--- src/rtl/instruction_fetch_if.sv ---
// Instruction-memory bus between the fetch stage (master) and the instruction memory (slave).
// The memory answers combinationally for the address presented in the same cycle.
interface instruction_fetch_if;
    logic [31:0] imemAddress;
    logic        imemRead;
    logic [31:0] imemReadData;
    logic        imemReady;

    modport master (
        output imemAddress,
        output imemRead,
        input  imemReadData,
        input  imemReady
    );

    modport slave (
        input  imemAddress,
        input  imemRead,
        output imemReadData,
        output imemReady
    );
endinterface

--- src/rtl/instruction_fetch.sv ---
// IF stage plus IF/ID pipeline register: owns the PC, issues fetches and buffers a word while decode stalls.
// Optional FETCH_PERF_COUNTER_EN adds fetchCount/stallCount performance counters.
module instruction_fetch #(
    parameter logic [31:0] RESET_VECTOR = 32'h0000_0000,
    parameter logic [31:0] PC_INCREMENT = 32'd4,
    parameter logic [31:0] NOP_WORD     = 32'h0000_0000
) (
    input  logic                        clk,
    input  logic                        reset,
    input  logic                        pcWrite,
    input  logic                        ifIdWrite,
    input  logic                        branchTaken,
    input  logic [31:0]                 branchTarget,
    instruction_fetch_if.master         imem,
    output logic [31:0]                 programCounterOut,
    output logic [31:0]                 instruction,
`ifdef FETCH_PERF_COUNTER_EN
    output logic [31:0]                 fetchCount,
    output logic [31:0]                 stallCount,
`endif
    output logic                        fetchStall
);

    typedef enum logic {FETCH, HOLD} fetchState_t;

    fetchState_t state, stateNext;
    logic [31:0] pc, pcNext;
    logic [31:0] holdBuffer, holdBufferNext;
    logic [31:0] instructionNext;
    logic [31:0] programCounterOutNext;
    logic        realLoad;
    logic [31:0] pcPlus;

    assign pcPlus           = pc + PC_INCREMENT;
    assign imem.imemAddress = pc;
    assign imem.imemRead    = ~reset;
    assign fetchStall       = (state == HOLD) || ((state == FETCH) && !imem.imemReady);

    always_ff @(posedge clk or posedge reset) begin
        if (reset) begin
            state             <= FETCH;
            pc                <= RESET_VECTOR;
            holdBuffer        <= '0;
            instruction       <= NOP_WORD;
            programCounterOut <= '0;
        end else begin
            state             <= stateNext;
            pc                <= pcNext;
            holdBuffer        <= holdBufferNext;
            instruction       <= instructionNext;
            programCounterOut <= programCounterOutNext;
        end
    end

    // A redirect overrides everything, including the stall controls and any word arriving this cycle.
    always_comb begin
        stateNext             = state;
        pcNext                = pc;
        holdBufferNext        = holdBuffer;
        instructionNext       = instruction;
        programCounterOutNext = programCounterOut;
        realLoad              = 1'b0;

        if (branchTaken) begin
            pcNext                = branchTarget;
            instructionNext       = NOP_WORD;
            programCounterOutNext = '0;
            holdBufferNext        = '0;
            stateNext             = FETCH;
        end else begin
            case (state)
                FETCH: begin
                    if (imem.imemReady) begin
                        if (ifIdWrite) begin
                            instructionNext       = imem.imemReadData;
                            programCounterOutNext = pcPlus;
                            realLoad              = 1'b1;
                            if (pcWrite) begin
                                pcNext = pcPlus;
                            end
                        end else begin
                            holdBufferNext = imem.imemReadData;
                            stateNext      = HOLD;
                        end
                    end else if (ifIdWrite) begin
                        // Bubble so decode never sees the previous word twice.
                        instructionNext       = NOP_WORD;
                        programCounterOutNext = '0;
                    end
                end
                HOLD: begin
                    if (ifIdWrite) begin
                        instructionNext       = holdBuffer;
                        programCounterOutNext = pcPlus;
                        realLoad              = 1'b1;
                        stateNext             = FETCH;
                        if (pcWrite) begin
                            pcNext = pcPlus;
                        end
                    end
                end
                default: begin
                    stateNext = FETCH;
                end
            endcase
        end
    end

`ifdef FETCH_PERF_COUNTER_EN
    always_ff @(posedge clk or posedge reset) begin
        if (reset) begin
            fetchCount <= '0;
            stallCount <= '0;
        end else begin
            if (realLoad) begin
                fetchCount <= fetchCount + 32'd1;
            end
            if (fetchStall) begin
                stallCount <= stallCount + 32'd1;
            end
        end
    end
`endif

endmodule

--- src/flat_wrapper.sv ---
// flat-port wrapper written by rule: the top's interface ports become plain ports
module instruction_fetch_flat 
#(
    parameter logic [31:0] RESET_VECTOR = 32'h0000_0000,
    parameter logic [31:0] PC_INCREMENT = 32'd4,
    parameter logic [31:0] NOP_WORD     = 32'h0000_0000
)
  (clk, reset, pcWrite, ifIdWrite, branchTaken, branchTarget, programCounterOut, instruction, fetchStall, imem_imemAddress, imem_imemRead, imem_imemReadData, imem_imemReady);
  instruction_fetch_if imem_i ();
  input  logic clk;
  input  logic reset;
  input  logic pcWrite;
  input  logic ifIdWrite;
  input  logic branchTaken;
  input  logic [31:0] branchTarget;
  output logic [31:0] programCounterOut;
  output logic [31:0] instruction;
  output logic fetchStall;
  output wire logic [$bits(imem_i.imemAddress)-1:0] imem_imemAddress;
  output wire logic [$bits(imem_i.imemRead)-1:0] imem_imemRead;
  input wire logic [$bits(imem_i.imemReadData)-1:0] imem_imemReadData;
  input wire logic [$bits(imem_i.imemReady)-1:0] imem_imemReady;
  assign imem_imemAddress = imem_i.imemAddress;
  assign imem_imemRead = imem_i.imemRead;
  assign imem_i.imemReadData = imem_imemReadData;
  assign imem_i.imemReady = imem_imemReady;
  instruction_fetch #(.RESET_VECTOR(RESET_VECTOR), .PC_INCREMENT(PC_INCREMENT), .NOP_WORD(NOP_WORD)) u_core (.clk(clk), .reset(reset), .pcWrite(pcWrite), .ifIdWrite(ifIdWrite), .branchTaken(branchTaken), .branchTarget(branchTarget), .imem(imem_i), .programCounterOut(programCounterOut), .instruction(instruction), .fetchStall(fetchStall));
endmodule
--- config.mk ---
export PLATFORM = asap7
export DESIGN_NAME = instruction_fetch_flat
export DESIGN_NICKNAME = d
export VERILOG_FILES = /design/src/rtl/instruction_fetch_if.sv /design/src/rtl/instruction_fetch.sv /design/src/flat_wrapper.sv
export SDC_FILE = /design/constraint.sdc
export NUM_CORES = 1
export LEC_CHECK = 0
export BUFFER_PORTS_ARGS = -buffer_cell BUFx3_ASAP7_75t_R
export CORE_MARGIN = 1
export CORE_UTILIZATION = 60
export CORNER = TC
export CTS_CLUSTER_SIZE = 20
export DETAILED_ROUTE_END_ITERATION = 16
export PLACE_DENSITY = 0.88
export SYNTH_ARGS = -nofsm -noshare
export SYNTH_HDL_FRONTEND = slang
export SYNTH_SLANG_ARGS = --single-unit
--- constraint.sdc ---
# times in ps, capacitances in fF
create_clock -name clk -period 1120 [get_ports clk]
set_clock_uncertainty 10 [all_clocks]
set_input_delay 112 -clock clk [delete_from_list [all_inputs] [get_ports clk]]
set_output_delay 112 -clock clk [all_outputs]
set_load 1 [all_outputs]
; Word-level counts from Yosys, hierarchy flattened
; Cells that the tools add are included.
[classes]
add_sub_neg = 1
eq_ne = 6
mux = 23
n_bitwise = 2
reduce_logical = 6
[ops]
columns = op, n
row1 = 32-bit 2-to-1 mux, 16
row2 = 32-bit one-hot mux with 2 select lines, 3
row3 = 32-bit by 3-bit adder with 32-bit output (second input constant), 1
row4 = 3-bit != test (second input constant), 3
row5 = 4-bit != test (second input constant), 1
row6 = 1-bit 2-to-1 mux, 3
row7 = 3-bit AND reduction, 1
row8 = 2-bit by 1-bit != test with 1-bit output (second input constant), 1
row9 = 2-bit != test (second input constant), 1
row10 = 1-bit inverter, 2
row11 = 1-bit one-hot mux with 2 select lines, 1
row12 = 2-bit AND reduction, 1
row13 = 2-bit nonzero test, 1
row14 = 1-bit logical AND, 1
row15 = 1-bit zero test, 1
row16 = 1-bit logical OR, 1
[totals]
ff_bits = 129
inputBits = 70
elab_cells = 43

; Longest topological paths before layout
; Gate-level depths: netlist (run 1).
[depth]
word_depth = 6
depth_mapped = 9
mapped_depth_nobuf = 5

; Worst setup path after synthesis (run 1)
; No wires, ideal clock.
[synth_timing]
kind = input to output
startpoint = input port reset
endpoint = output port imem_imemRead
arrival_ps = 494.5
required_ps = 998.0
setup_slack_ps = 503.5
stages = 1
n_path_buf = 0
path_cell_list = INVx1
[synth_between]
elab_chain_cells = 1
[synth_lines]
columns = item, line
row1 = "start, declared", flat_wrapper.sv:11  ; input logic reset;
row2 = 1-bit inverter, instruction_fetch.sv:36  ; assign imem.imemRead = ~reset;
row3 = "end, declared", flat_wrapper.sv:20  ; output wire logic [$bits(imem_i.imemRead)-1:0] imem_imemRead;
; Every way passes these cells.

; Final worst setup path (run 1)
[layout_timing]
startpoint = register u_core.state
endpoint = output port fetchStall
[layout_between]
elab_chain_cells = 3
[layout_lines]
columns = item, line
row1 = "start, declared", instruction_fetch.sv:26  ; fetchState_t state, stateNext;
row2 = "start signal, assigned", instruction_fetch.sv:47  ; state <= stateNext;
row3 = 1-bit inverter, instruction_fetch.sv:37  ; assign fetchStall = (state == HOLD) || ((state == FETCH) && !imem.imemReady);
row4 = 1-bit logical AND, instruction_fetch.sv:37
row5 = 1-bit logical OR (*), instruction_fetch.sv:37
row6 = "end, declared", flat_wrapper.sv:18  ; output logic fetchStall;
; Mark *: on every way between the ends. The rest lies on a longest branch, timed or not.

==> results.toml, run 1 <==
[yosys]
synth_area_um2 = 95.9
synth.distinct_cells = 29
async_reset_ff_frac = 1.00
synth_warnings = 1
synth_cells = 635
netlist.area_leader.share = 0.510
ys.flop_type = "DFFASRHQNx1"
synth-seq-cells = 129
synth.avg_cell_area_um2 = 0.151
yosys.area.top_type = "DFFASRHQNx1"
synth.most_common_cell = "INVx1"
ys_seq_area_frac = 0.510
synthTopCellsByCount = "INVx1, DFFASRHQNx1, AO32x1"
synthTopCellsByArea = "DFFASRHQNx1, AO32x1, INVx1, AOI22x1, OAI22x1"

[placed_design]
gp_congestion = 0.611
portBuffers = 167
hpwl_mm = 1.52
dp.cells = 975

[die]
start_util = 0.614
fp.coreArea_um2 = 156
die_w_um = 14.6
rows = 46
die_h_um = 14.6
ios = 168
dieArea_um2 = 214

[timing]
fmax_ghz = 2.07
fin_crit_ps = 483
worstMarginPinSlew_ps = 285
slew_headroom = 0.109
rsz0062_at_grt = "false"
drv_slew = 0
finalHoldViolations = 0
setup_viol = 0
fin_crit_sh = 0.431
tns_ps = 0

[clocking]
postCtsSetupRepairBufs = 0
cts.repair.resized = 0
cts_buffers = 17
clk_pin_slew_ps = 15
numClockSinks = 129
clk_latency_ps = 84
cts_root_buf = "BUFx4"
cts_tree = "done"
holdBufCountCts = 0
cts_max_level = 4
cts_buffer_depth = 2

[routing]
dr.pass1.iters = 4
vias_per_cell = 7.35
drtIter0Drc = 256
drc = 0
wl_per_cell_um = 2.15
wl_mm = 2.17
drtAntennaViolNets = 0
vias = 7397

[global_routing]
track_usage = 0.125
grt_pass1_wl_mm = 3.41
globalRouteOverflowTotal = 0
grt_pass1_vias = 6913
grt_start_max_net_pins = 68

[worst_setup_path]
worst-setup-path-type = "flip-flop to output pin"
crit_path_end_kind = "output pin"
cp.required_ps = 998
startpoint_type = "flip-flop"
critical_path_arrival_ps = 361
cp_max_fo = 65

[power]
leakagePower_nw = 83.2
p_per_area_nw_per_um2 = 2610
irDropWorstVdd_v = 0.000959

[cells_and_area]
fill_cells = 704
drive_above_1_share = 0.282
diodes = 0
layout.nets = 972
syn_to_final_growth_pct = 26.1
layout.cells.non_filler = 1007

[job]
drv_cap = 0

[outcome]
status = "complete, no violations"

[min_path]
hold_path.class = "primary input to flip-flop"
==> cells by family (layout without fill, tap and decap cells) <==
kind of cell	Yosys count	in the layout	share of synthesized area
xor+xnor	26	26	0.0456
compound gates	185	185	0.239
other cells	1	129	0.000456
buf+inv	187	339	0.102
simple gates	107	107	0.103
flops	129	129	0.510
==> per-layer routing <==
layer	track usage	vias to the layer above	wire length (µm)
M1	-	2585	-
M2	0.274	3962	635
M3	0.255	735	1100
M4	0.0452	115	335
M5	0.0390	0	95
M6	0	0	0
M7	0	-	0
==> area by class of cell <==
type,count,area [µm²],area share
tie cells,129,5.64,0.0466
multi-input cells,318,37.1,0.307
well taps,92,2.68,0.0222
flip-flops and latches,129,48.9,0.404
inverters,135,5.95,0.0492
clock buffers,27,5.22,0.0432
repair buffers,172,15.0,0.124
clock inverters,5,0.379,0.00313
==> critical path, cell delays in order (launching register included) <==
cell and delay, ps:
DFFASRHQNx1 74, AND2x2 132, INVx1 40, BUFx3 31
==> stage by stage <==
stage / util / hold slack [ps] / area (µm²) / worst slack [ps] / power, mW
2_1_floorplan: - / 45.1 / 102 / 503 / 0.146
3_3_place_gp: 0.738 / 46.7 / 115 / 678 / 0.165
4_1_cts: 0.774 / 34.9 / 121 / 631 / 0.316
5_1_grt: 0.774 / 32.2 / 121 / 617 / 0.324
6_report: 0.774 / 35.9 / 121 / 637 / 0.316
3_5_place_dp: 0.738 / 47.2 / 115 / 672 / 0.166
==> path summary, 6_finish.rpt <==
kind                                             from                           end  cells past startpoint  slack [ps]
setup / recovery                         u_core.state                    fetchStall                      3         637
hold / removal                       branchTarget[10]   u_core.imem.imemAddress[10]                      2          36
setup reg to reg           u_core.imem.imemAddress[2]  u_core.programCounterOut[23]                      5         697
hold reg to reg                u_core.instruction[13]        u_core.instruction[13]                      1          46
max in group asynchronous                       reset        u_core.instruction[27]                      3         857
min in group asynchronous                       reset   u_core.programCounterOut[4]                      2          52
==> registers in the layout (all words and copies together) (netlist names) <==
signal                    flops
u_core.holdBuffer            32
u_core.imem.imemAddress      32
u_core.instruction           32
u_core.programCounterOut     32
u_core.state                  1
==> cell usage in the layout, fill, tap and decap left out <==
| master | n |
|---|---|
| INVx4 | 1 |
| INVx3 | 5 |
| OR2x2 | 10 |
| BUFx4 | 1 |
| AND2x2 | 23 |
| NAND2x1 | 13 |
| NOR2x1 | 4 |
| OAI22x1 | 32 |
| OA21x2 | 3 |
| AO21x1 | 27 |
| OAI21x1 | 20 |
| BUFx2 | 1 |
| TIEHIx1 | 129 |
| OR5x1 | 9 |
| BUFx3 | 172 |
| AOI22x1 | 32 |
| XOR2x2 | 1 |
| AO22x2 | 1 |
| OR4x1 | 15 |
| XNOR2x2 | 11 |
| AOI221x1 | 1 |
| XNOR2x1 | 14 |
| AND3x1 | 11 |
| AO32x1 | 63 |
| BUFx10 | 23 |
| AO31x2 | 1 |
| OA211x2 | 2 |
| DFFASRHQNx1 | 129 |
| BUFx8 | 2 |
| INVx1 | 133 |
| INVx2 | 1 |
| AO221x1 | 2 |
| AO22x1 | 1 |
| OR3x1 | 22 |
==> power by group <==
part	total (mW)	internal, mW	leakage, nW	switching [mW]
Clock	0.151	0.0967	8.13	0.0546
Sequential	0.106	0.0986	19.8	0.00753
Combinational	0.0583	0.0267	55.2	0.0316
(Power assumes the default switching activity.)
==> inputs of run 2 (changes only) <==
- CORE_UTILIZATION: 60 -> 55
- PLACE_DENSITY: 0.88 -> 0.82
- clock period: 1120 -> 480 ps (I/O delays scaled with it)
==> results.toml, run 2 (synthesized netlist as in run 1, its figures left out) <==
[worst_setup_path]
cpMaxStageDelayCell = "OR4x1"
path_depth = 5
critical_path_arrival_ps = 475
r2r_slack_ps = 56
startpoint = "u_core.imem.imemAddress[2]"
cp_max_fo = 21
cp_slowest_stage_delay_ps = 103
endpoint = "u_core.programCounterOut[23]"
worst-setup-path-type = "flip-flop to flip-flop"
cpMostUsedCell = "OR4x1"
crit_buf_inv = 0
startpoint_type = "flip-flop"
crit_family = "simple AND/OR/NAND/NOR gates"
r2r_cells = 5
cp.required_ps = 531
path_cells = "OR5x1, OR4x1, OR4x1, XNOR2x2, AO32x1"
r2r-start = "u_core.imem.imemAddress[2]"
r2r_end = "u_core.programCounterOut[23]"
crit_path_end_kind = "flip-flop"

[global_routing]
grt_pass1_wl_mm = 3.64
grt_start_max_net_pins = 67
track_usage = 0.122
grt_pass1_vias = 7383
globalRouteOverflowTotal = 0

[timing]
rsz0062_at_grt = "false"
finalHoldViolations = 0
setup_viol = 0
drv_slew = 0
worstMarginPinSlew_ps = 219
tns_ps = 0
slew_headroom = 0.316
fin_crit_sh = 0.883
fmax_ghz = 2.36
fin_crit_ps = 424

[die]
dieArea_um2 = 231
ios = 168
die_w_um = 15.2
die_h_um = 15.2
rows = 48
start_util = 0.562
fp.coreArea_um2 = 171

[job]
drv_cap = 0

[clocking]
clk_latency_ps = 85
cts_buffer_depth = 2
postCtsSetupRepairBufs = 0
cts_tree = "done"
clk_pin_slew_ps = 14
cts_max_level = 4
cts_root_buf = "BUFx4"
cts_buffers = 17
numClockSinks = 129

[power]
intPower_uw = 501
leakagePower_nw = 90.6
irDropWorstVdd_v = 0.00212
pwr-share-comb = 0.210
swShare = 0.309
clkPwrFrac = 0.449
p_seq_frac = 0.341
p_per_area_nw_per_um2 = 5610
power_switching_uw = 224

[cells_and_area]
fill_cells = 777
utilization = 0.757
diodes = 0
mostFrequentLayoutCells = "BUFx3, INVx1, DFFASRHQNx1, TIEHIx1, BUFx2"
drive_above_1_share = 0.363
syn_to_final_growth_pct = 34.8
final_common_cell = "BUFx3"
layout.nets = 1089

[min_path]
hold_path.class = "primary input to async pin"

[routing]
drtIter0Drc = 190
vias = 7819
wl_mm = 2.29
drc = 0
drtAntennaViolNets = 0
wl_per_cell_um = 2.03
vias_per_cell = 6.93
dr.pass1.iters = 4

[placed_design]
hpwl_mm = 1.49
gp_congestion = 0.577
portBuffers = 167

[outcome]
status = "complete, no violations"
[run 2: layout make-up]
class	instances	area, µm²	area share
tie	129	5.64	0.0437
tap	96	2.80	0.0217
inverter	135	5.95	0.0460
timing repair buffer	289	23.7	0.184
clock inverter	7	0.554	0.00429
clock buffer	25	4.55	0.0352
multi-input combinational	318	37.1	0.287
sequential	129	48.9	0.378
[run 2: worst min path at each step]
stage               slack, ps  depth (start not counted)                    from                           to
CTS                       0.5                          4        branchTarget[28]  u_core.imem.imemAddress[28]
floorplan                  45                          1   u_core.instruction[0]        u_core.instruction[0]
global placement           46                          1   u_core.instruction[7]        u_core.instruction[7]
finish                      1                          4                   reset   u_core.imem.imemAddress[1]
detailed placement         47                          1  u_core.instruction[28]       u_core.instruction[28]
global route              0.5                          4        branchTarget[19]  u_core.imem.imemAddress[19]
[run 2: power by group through the flow]
stage / Clock [mW] / Sequential (mW) / Combinational (mW)
floorplan: 0 / 0.248 / 0.0931
global placement: 0 / 0.251 / 0.134
detailed placement: 0 / 0.252 / 0.135
CTS: 0.325 / 0.247 / 0.151
global route: 0.337 / 0.248 / 0.160
finish: 0.325 / 0.247 / 0.152
[run 2: worst register-to-register path, delay by kind of cell (launching register included)]
kind	cells	stage delay, ps
simple gates	3	253
xor+xnor	1	33
flops	1	82
compound gates	1	24
[run 2: per-stage QoR]
| stage | hold slack (ps) | worst slack (ps) | power (mW) | cells | area [µm²] |
|---|---|---|---|---|---|
| after global placement | 46.3 | 66.3 | 0.385 | 981 | 116 |
| final | 0.959 | 56.2 | 0.725 | 1128 | 129 |
| after detailed placement | 46.8 | 65.9 | 0.387 | 981 | 116 |
| after CTS | 0.491 | 65.2 | 0.724 | 1126 | 129 |
| after global routing | 0.490 | 52.8 | 0.745 | 1128 | 129 |
| after floorplan | 45.1 | 145 | 0.341 | 763 | 102 |
[run 2: routing by layer]
| metal | global-route usage | vias to the layer above | wire [µm] |
|---|---|---|---|
| M1 | - | 2820 | - |
| M2 | 0.267 | 4183 | 712 |
| M3 | 0.257 | 714 | 1170 |
| M4 | 0.0411 | 102 | 326 |
| M5 | 0.0322 | 0 | 80 |
| M6 | 0 | 0 | 0 |
| M7 | 0 | - | 0 |
[run 2: what timing repair did]
action	CTS	global route
gates resized for setup	0	0
hold buffers	113	2
endpoints found under the hold margin	126	2
==> inputs of run 3 (changes only) <==
- ABC_AREA: unset -> 1
- CORE_UTILIZATION: 55 -> 56
==> results.toml, run 3 <==
[global_routing]
grt_pass1_vias = 7405
grt_pass1_wl_mm = 3.55
grt_start_max_net_pins = 130
track_usage = 0.117
globalRouteOverflowTotal = 0

[power]
p_seq_frac = 0.335
swShare = 0.343
leakagePower_nw = 93.5
p_per_area_nw_per_um2 = 5460
clkPwrFrac = 0.436
power_switching_uw = 253
total_power_uw = 737
intPower_uw = 484
irDropWorstVdd_v = 0.00260
pwr-share-comb = 0.229

[clocking]
clk_latency_ps = 83
cts_root_buf = "BUFx4"
cts_buffer_depth = 2
numClockSinks = 129
cts_max_level = 4
cts_buffers = 17
cts_tree = "done"
clk_pin_slew_ps = 16

[cells_and_area]
mostFrequentLayoutCells = "BUFx3, INVx1, DFFASRHQNx1, TIEHIx1, BUFx2"
layout.nets = 1138
layout.cells.non_filler = 1179
fill_cells = 819
final_common_cell = "BUFx3"
multiInputGateArea_um2 = 41.5
drive_above_1_share = 0.374
diodes = 0
regArea_um2 = 48.9
syn_to_final_growth_pct = 35.3

[worst_setup_path]
worst-setup-path-type = "flip-flop to flip-flop"
cp.required_ps = 529
r2r-start = "u_core.state"
startpoint = "u_core.state"
critical_path_arrival_ps = 360
crit_path_end_kind = "flip-flop"
cp_max_fo = 24
startpoint_type = "flip-flop"

[routing]
vias_per_cell = 6.66
wl_per_cell_um = 1.87
wl_mm = 2.20
drtAntennaViolNets = 0
dr.pass1.iters = 4
drtIter0Drc = 232
vias = 7848
drc = 0

[die]
rows = 49
fp.coreArea_um2 = 176
dieArea_um2 = 236
die_h_um = 15.3
start_util = 0.568
ios = 168
die_w_um = 15.3

[job]
drv_cap = 0

[outcome]
status = "finished, violations left"
violations = "negative hold slack"

[timing]
slew_headroom = 0.196
tns_ps = 0
whs_ps = -0.874
fmax_ghz = 3.22
finalHoldViolations = 3
worstMarginPinSlew_ps = 257
fin_crit_ps = 311
rsz0062_at_grt = "false"
drv_slew = 0
fin_crit_sh = 0.648
setup_viol = 0

[yosys]
ys.flop_type = "DFFASRHQNx1"
ys_seq_area_frac = 0.490
async_reset_ff_frac = 1.00
synth.distinct_cells = 30
synth_cells = 660
netlist.area_leader.share = 0.490
synth.avg_cell_area_um2 = 0.151
yosys.area.top_type = "DFFASRHQNx1"
synth_warnings = 1
synthTopCellsByArea = "DFFASRHQNx1, INVx1, OAI21x1, NAND2x1, AO22x1"
synthTopCellsByCount = "INVx1, DFFASRHQNx1, NAND2x1"
synth-seq-cells = 129
synth_area_um2 = 99.8
synth.most_common_cell = "INVx1"

[placed_design]
gp_congestion = 0.569
portBuffers = 167
dp.cells = 1021
hpwl_mm = 1.48

[min_path]
hold_path.class = "primary input to async pin"
## run 3: changes by cell type after synthesis, sizes merged, moves of 15 or more
cell	previous run	this run
AO21	27	4
AO22	2	65
AO32	63	38
NAND2	13	62
NOR2	4	45
OAI21	20	49
OAI22	32	12
OR3	22	0
OR4	15	0
XNOR2	25	0
XOR2	1	20
## run 3: kinds of logic after synthesis
logic type / after synthesis / synth area share
buf+inv: 178 / 0.0940
simple gates: 131 / 0.124
other cells: 1 / 0.000438
xor+xnor: 20 / 0.0324
flops: 129 / 0.490
compound gates: 201 / 0.259
## run 3: cell type report
type / count / area share
Inverter: 140 / 0.0465
Sequential cell: 129 / 0.362
Tie cell: 129 / 0.0418
Timing Repair Buffer: 299 / 0.181
Clock inverter: 13 / 0.0122
Tap cell: 98 / 0.0212
Clock buffer: 19 / 0.0278
Multi-Input combinational cell: 352 / 0.307
## run 3: timing repair
item	CTS	global route
setup buffers	0	0
hold buffers	126	0
hold endpoints to repair	96	0
endpoints found under the setup margin	0	0
gates resized for setup	0	0
## run 3: per-stage QoR
| stage | hold slack (ps) | setup WS, ps | utilization | area [µm²] |
|---|---|---|---|---|
| 6_report | -0.874 | 169 | 0.768 | 135 |
| 5_1_grt | 3.59 | 162 | 0.768 | 135 |
| 4_1_cts | 4.03 | 173 | 0.768 | 135 |
| 3_5_place_dp | 48.1 | 175 | 0.685 | 120 |
| 3_3_place_gp | 47.6 | 179 | 0.685 | 120 |
| 2_1_floorplan | 43.8 | 181 | - | 105 |
## run 3: worst paths after layout
kind                                           endpoint  slack [ps]  cells past startpoint
setup / recovery            u_core.imem.imemAddress[20]         169                      4
hold / removal                    u_core.holdBuffer[31]        -0.9                      3
setup reg to reg            u_core.imem.imemAddress[20]         169                      4
hold reg to reg            u_core.programCounterOut[17]          48                      1
max in group asynchronous   u_core.imem.imemAddress[30]         371                      3
min in group clk             u_core.imem.imemAddress[2]           6                      4
## run 3: per-layer routing
layer  global-route usage  share of wire  up-vias  wire, µm
M6                      0              0        0         0
M5                 0.0340          0.038        0        84
M4                 0.0319           0.12       95       268
M3                  0.246           0.51      593      1130
M7                      0              0        -         0
M1                      -              -     2893         -
M2                  0.261           0.33     4267       722
## run 3: worst max-delay path, cell delays in order (launching register included)
cell	delay (ps)
DFFASRHQNx1	70
NAND2x1	46
AND4x1	73
INVx4	52
OAI21x1	27
## run 3: power groups by stage
stage	logic [mW]	registers (mW)	clock network, mW
2_1_floorplan	0.102	0.250	0
3_3_place_gp	0.148	0.252	0
3_5_place_dp	0.149	0.252	0
4_1_cts	0.168	0.247	0.324
5_1_grt	0.177	0.248	0.334
6_report	0.168	0.247	0.321
